`config.mk`:
```
export PLATFORM = ihp-sg13g2
export DESIGN_NAME = acc_regfile_16
export DESIGN_NICKNAME = d
export VERILOG_FILES = /design/src/rtl/acc_regfile_16_pkg.sv /design/src/rtl/acc_regfile_16_regfile_8x16.sv /design/src/rtl/acc_regfile_16.sv
export SDC_FILE = /design/constraint.sdc
export NUM_CORES = 1
export LEC_CHECK = 0
export BUFFER_PORTS_ARGS = -buffer_cell sg13g2_buf_4
export CAP_MARGIN = 20
export CELL_PAD_IN_SITES_DETAIL_PLACEMENT = 0
export CELL_PAD_IN_SITES_GLOBAL_PLACEMENT = 2
export CORE_MARGIN = 18
export CORE_UTILIZATION = 47
export CTS_CLUSTER_SIZE = 4
export DETAILED_ROUTE_END_ITERATION = 6
export HOLD_SLACK_MARGIN = 0.03
export PLACE_DENSITY_LB_ADDON = 0.2
export SYNTH_ARGS = -nofsm -noshare
export SYNTH_HDL_FRONTEND = slang
export SYNTH_SLANG_ARGS = --single-unit
```
`constraint.sdc`:
```
create_clock -name clk -period 7.1 [get_ports clk]
set_input_delay 1.42 -clock clk [delete_from_list [all_inputs] [get_ports clk]]
set_output_delay 1.42 -clock clk [all_outputs]
set_load 0.01 [all_outputs]
```
`src/rtl/acc_regfile_16_pkg.sv`:
```
// Shared constants for the write-back destination stage and the control unit
// that drives it.
//   WIDTH  : data width of accumulator, registers and write data
//   NREGS  : number of general registers
//   AW     : register address width
//   WCNT_W : width of the committed-register-write counter
//   WSEL_* : encodings of the write destination select
package acc_regfile_16_pkg;

  localparam int WIDTH  = 16;
  localparam int NREGS  = 8;
  localparam int AW     = 3;
  localparam int WCNT_W = 8;

  localparam logic [1:0] WSEL_NONE = 2'd0;
  localparam logic [1:0] WSEL_ACC  = 2'd1;
  localparam logic [1:0] WSEL_REG  = 2'd2;
  localparam logic [1:0] WSEL_BOTH = 2'd3;

endpackage

```
`src/rtl/acc_regfile_16_regfile_8x16.sv`:
```
// regfile_8x16: general register array.
//   clk, rst            : clock, async active-high reset (clears every entry)
//   we_i/waddr_i/wdata_i: synchronous write port
//   raddr_a_i/rd_a_o    : async read port A
//   raddr_b_i/rd_b_o    : async read port B
//   rd_w_o              : async read of the write address, used by swap to
//                         fetch the old register value on the same edge
module regfile_8x16
  import acc_regfile_16_pkg::*;
(
  input  logic             clk,
  input  logic             rst,
  input  logic             we_i,
  input  logic [AW-1:0]    waddr_i,
  input  logic [WIDTH-1:0] wdata_i,
  input  logic [AW-1:0]    raddr_a_i,
  input  logic [AW-1:0]    raddr_b_i,
  output logic [WIDTH-1:0] rd_a_o,
  output logic [WIDTH-1:0] rd_b_o,
  output logic [WIDTH-1:0] rd_w_o
);

  logic [WIDTH-1:0] mem_q [NREGS];

  always_ff @(posedge clk or posedge rst) begin
    if (rst) begin
      for (int i = 0; i < NREGS; i++) mem_q[i] <= '0;
    end else if (we_i) begin
      mem_q[waddr_i] <= wdata_i;
    end
  end

  // Reads see pre-edge contents; there is deliberately no write forwarding.
  assign rd_a_o = mem_q[raddr_a_i];
  assign rd_b_o = mem_q[raddr_b_i];
  assign rd_w_o = mem_q[waddr_i];

endmodule

```
`src/rtl/acc_regfile_16.sv`:
```
// acc_regfile_16: write-back destination stage.
//   clk, rst        : clock, async active-high reset
//   wd              : write data from the write-back select mux
//   wsel            : destination (none / acc / reg[waddr] / both)
//   waddr           : destination register for wsel reg/both and for swap
//   swap            : exchange acc with reg[waddr]; overrides wsel, ignores wd
//   raddr_a/raddr_b : read port indices
//   rd_a/rd_b       : register operands, combinational
//   acc             : accumulator, registered
//   zf/nf           : zero/negative flags of the last value written to acc
//   wcount          : count of register-file writes, wraps at 2^8
module acc_regfile_16
  import acc_regfile_16_pkg::*;
(
  input  logic              clk,
  input  logic              rst,
  input  logic [WIDTH-1:0]  wd,
  input  logic [1:0]        wsel,
  input  logic [AW-1:0]     waddr,
  input  logic              swap,
  input  logic [AW-1:0]     raddr_a,
  input  logic [AW-1:0]     raddr_b,
  output logic [WIDTH-1:0]  rd_a,
  output logic [WIDTH-1:0]  rd_b,
  output logic [WIDTH-1:0]  acc,
  output logic              zf,
  output logic              nf,
  output logic [WCNT_W-1:0] wcount
);

  logic [WIDTH-1:0]  acc_q, acc_d;
  logic              zf_q, zf_d;
  logic              nf_q, nf_d;
  logic [WCNT_W-1:0] wcount_q, wcount_d;
  logic              acc_we;
  logic              rf_we;
  logic [WIDTH-1:0]  rf_wdata;
  logic [WIDTH-1:0]  rf_rd_w;

  regfile_8x16 u_regfile (
    .clk       (clk),
    .rst       (rst),
    .we_i      (rf_we),
    .waddr_i   (waddr),
    .wdata_i   (rf_wdata),
    .raddr_a_i (raddr_a),
    .raddr_b_i (raddr_b),
    .rd_a_o    (rd_a),
    .rd_b_o    (rd_b),
    .rd_w_o    (rf_rd_w)
  );

  always_comb begin
    acc_we   = 1'b0;
    rf_we    = 1'b0;
    rf_wdata = wd;
    acc_d    = acc_q;
    zf_d     = zf_q;
    nf_d     = nf_q;
    wcount_d = wcount_q;

    if (swap) begin
      acc_we   = 1'b1;
      acc_d    = rf_rd_w;
      rf_we    = 1'b1;
      rf_wdata = acc_q;
    end else begin
      case (wsel)
        WSEL_ACC: begin
          acc_we = 1'b1;
          acc_d  = wd;
        end
        WSEL_REG: begin
          rf_we = 1'b1;
        end
        WSEL_BOTH: begin
          acc_we = 1'b1;
          acc_d  = wd;
          rf_we  = 1'b1;
        end
        default: ;
      endcase
    end

    // Flags track the value being written, not the current acc.
    if (acc_we) begin
      zf_d = (acc_d == '0);
      nf_d = acc_d[WIDTH-1];
    end

    if (rf_we) wcount_d = wcount_q + 1'b1;
  end

  always_ff @(posedge clk or posedge rst) begin
    if (rst) begin
      acc_q    <= '0;
      zf_q     <= 1'b1;
      nf_q     <= 1'b0;
      wcount_q <= '0;
    end else begin
      acc_q    <= acc_d;
      zf_q     <= zf_d;
      nf_q     <= nf_d;
      wcount_q <= wcount_d;
    end
  end

  assign acc    = acc_q;
  assign zf     = zf_q;
  assign nf     = nf_q;
  assign wcount = wcount_q;

endmodule

```
==> results.json <==
{
  "outcome": "finished with violations",
  "violations": "fanout limit",
  "path_clk_slew_ns": 0.03,
  "power.density_nw_per_um2": 163,
  "synth_xor_area_share_pct": 0.699,
  "synth_compound_area_share_pct": 8.22,
  "yosysSeqAreaShare_pct": 45.4,
  "fillerInstances": 1773,
  "netlist_area_sq_um": 16600,
  "die_w_microns": 224,
  "synth_common_cells": "dfrbpq_1 (154), a21oi_1 (146), nor2_1 (133)",
  "synth_area_leaders": "dfrbpq_1 (45%), mux4_1 (19%), mux2_1 (13%)",
  "nets": 964,
  "cts-root-buf": "buf_8",
  "synth.top_cell.area_share_pct": 45.4,
  "synth_comb_area_leader": "multiplexers",
  "cts_buffer_depth": 3,
  "syn_area_per_cell_sq_um": 21.8,
  "wl_metal2_microns": 18700,
  "tritoncts": "done",
  "fin_worst_skew_ns": 0.00649,
  "fp.dieH_microns": 224,
  "htreeDepth": 5,
  "hold_class": "reg -> reg",
  "start_util_pct": 47.8,
  "postCtsSetupRepairBufs": 0,
  "min_period_ns": 4.27,
  "multiInputGateArea_sq_um": 8230,
  "drv_slew": 0,
  "ys_warn_count": 1,
  "syn_nets": 793,
  "rsz0062_at_grt": "false",
  "drcViolationCount": 0,
  "synth-main-ff-cell": "dfrbpq_1",
  "vias": 6784,
  "finalCritPeriodShare_pct": 60.1,
  "finalHoldViolations": 0,
  "cp.required_ns": 5.68,
  "synth-simple-area-share_pct": 8.72,
  "cts_buffers": 49,
  "worstMarginPinSlew_ns": 0.512,
  "dr.first_iter.drc_count": 389,
  "grt_max_degree": 17,
  "cp.arrival_ns": 2.85,
  "boundaryPins": 88,
  "synth_largest_area_cell": "dfrbpq_1",
  "grt_pass1_wl_microns": 55900,
  "antenna_found_initial": 0,
  "ir_drop_uv": 2600,
  "wl_metal4_microns": 663,
  "avgViaCountPerCell": 7.23,
  "topRoutingLayerUsed": "Metal4",
  "worst_setup_path_start_kind": "input pin",
  "wirelength_microns": 36500,
  "synthDistinctLibCells": 28,
  "crit_fanout": 8,
  "first_pass_iters": 4,
  "netlist_instances": 763,
  "fin_area_sq_um": 19300,
  "fin_tns_setup_ns": 0,
  "finalPower_mw": 3.16,
  "grt_overflow": 0,
  "gp_congestion": 0.517,
  "clk_latency_ns": 0.37,
  "max_slew_margin_pct": 79.6,
  "layout-drive-gt1-share_pct": 16.1,
  "worst_hold_slack_ns": 0.293,
  "yosysMostFrequentCell": "dfrbpq_1",
  "synthMuxAreaShare_pct": 31.9,
  "place_area_sq_um": 17800,
  "drv_fanout": 1,
  "finalSetupViolations": 0,
  "area_growth_syn_to_layout_pct": 16.4,
  "max_freq_mhz": 234,
  "rows": 49,
  "ctsHoldBuffers": 0,
  "portBuffers": 87,
  "antenna_cells": 0,
  "clkSinkCount": 154,
  "fp.coreArea_sq_um": 34800,
  "ys_ff_latch": 154,
  "wl_metal3_microns": 17200,
  "grt.total_usage_pct": 9.74,
  "utilization_pct": 55.6,
  "dp_hpwl_microns": 27500,
  "detail_route.wl_per_cell_microns": 38.9,
  "antenna_left": 0,
  "dieArea_sq_um": 50200,
  "crit_path_end_kind": "output port",
  "maxCapViolations": 0,
  "seqCellArea_sq_um": 7540,
  "grt_pass1_vias": 7307,
  "tap_cells": 0,
  "crit_type": "in -> out",
  "post_cts_resized": 0,
  "power.leakage_nw": 1120
}
[sequential cells by signal, indices dropped and copies added (netlist names)]
| signal | flops |
|---|---|
| u_regfile.mem_q | 128 |
| wcount | 8 |
| nf | 1 |
| zf | 1 |
| acc | 16 |
[cell families after synthesis]
family / Yosys count
compound gates: 150
xor+xnor: 8
simple gates: 176
buf+inv: 72
mux: 203
flops: 154
[through the flow]
| step | setup slack (ns) | std cells |
|---|---|---|
| floorplan | 2.85 | 763 |
| global placement | 2.85 | 883 |
| detailed placement | 2.82 | 883 |
| CTS | 2.81 | 938 |
| global route | 2.76 | 938 |
| finish | 2.83 | 938 |
[worst max-delay path, stage by stage]
cell and delay, ns:
buf_4 0.11, buf_1 0.34, buf_1 0.42, mux4_1 0.33, mux2_1 0.13, buf_4 0.09
[path summary, 6_finish.rpt]
path                                      from             endpoint  slack [ns]  cells past startpoint
max                                 raddr_a[0]             rd_a[10]        2.83                      6
min                                  wcount[7]            wcount[7]        0.29                      1
max reg2reg                u_regfile.mem_q[43]                   zf        5.81                      6
min reg2reg                          wcount[7]            wcount[7]        0.29                      1
max in group asynchronous                  rst                   zf        4.58                      6
min in group asynchronous                  rst  u_regfile.mem_q[69]        1.47                      2
[area by class of cell]
type / count / share of cell area, %
clock buffer: 49 / 7.78
clock inverter: 6 / 0.169
inverter: 4 / 0.122
multi-input combinational: 537 / 42.6
sequential: 154 / 39.0
timing repair buffer: 188 / 10.3
[power by group]
part	internal, mW	switching (mW)
Sequential	1.42	0.139
Combinational	0.362	0.259
Clock	0.670	0.306
[layer usage]
metal   GRT usage [%]  vias up
Metal4              0        0
Metal2           23.6     3326
Metal1              -     3369
Metal3           16.2       89
Metal5              0        -
[cells in the final DEF, fill, tap and decap left out, drive strengths merged]
master and n:
xor2 3, and2 18, inv 10, nor4 4
a22oi 1, nor3 4, mux2 122, o21ai 2
nand2b 3, or2 1, nor2b 2, nor2 137
mux4 81, dfrbpq 154, nand2 3, buf 237
nand3 2, a21o 1, a21oi 146, and4 2
xnor2 5
Note: power is estimated with default switching activity, not from simulation.
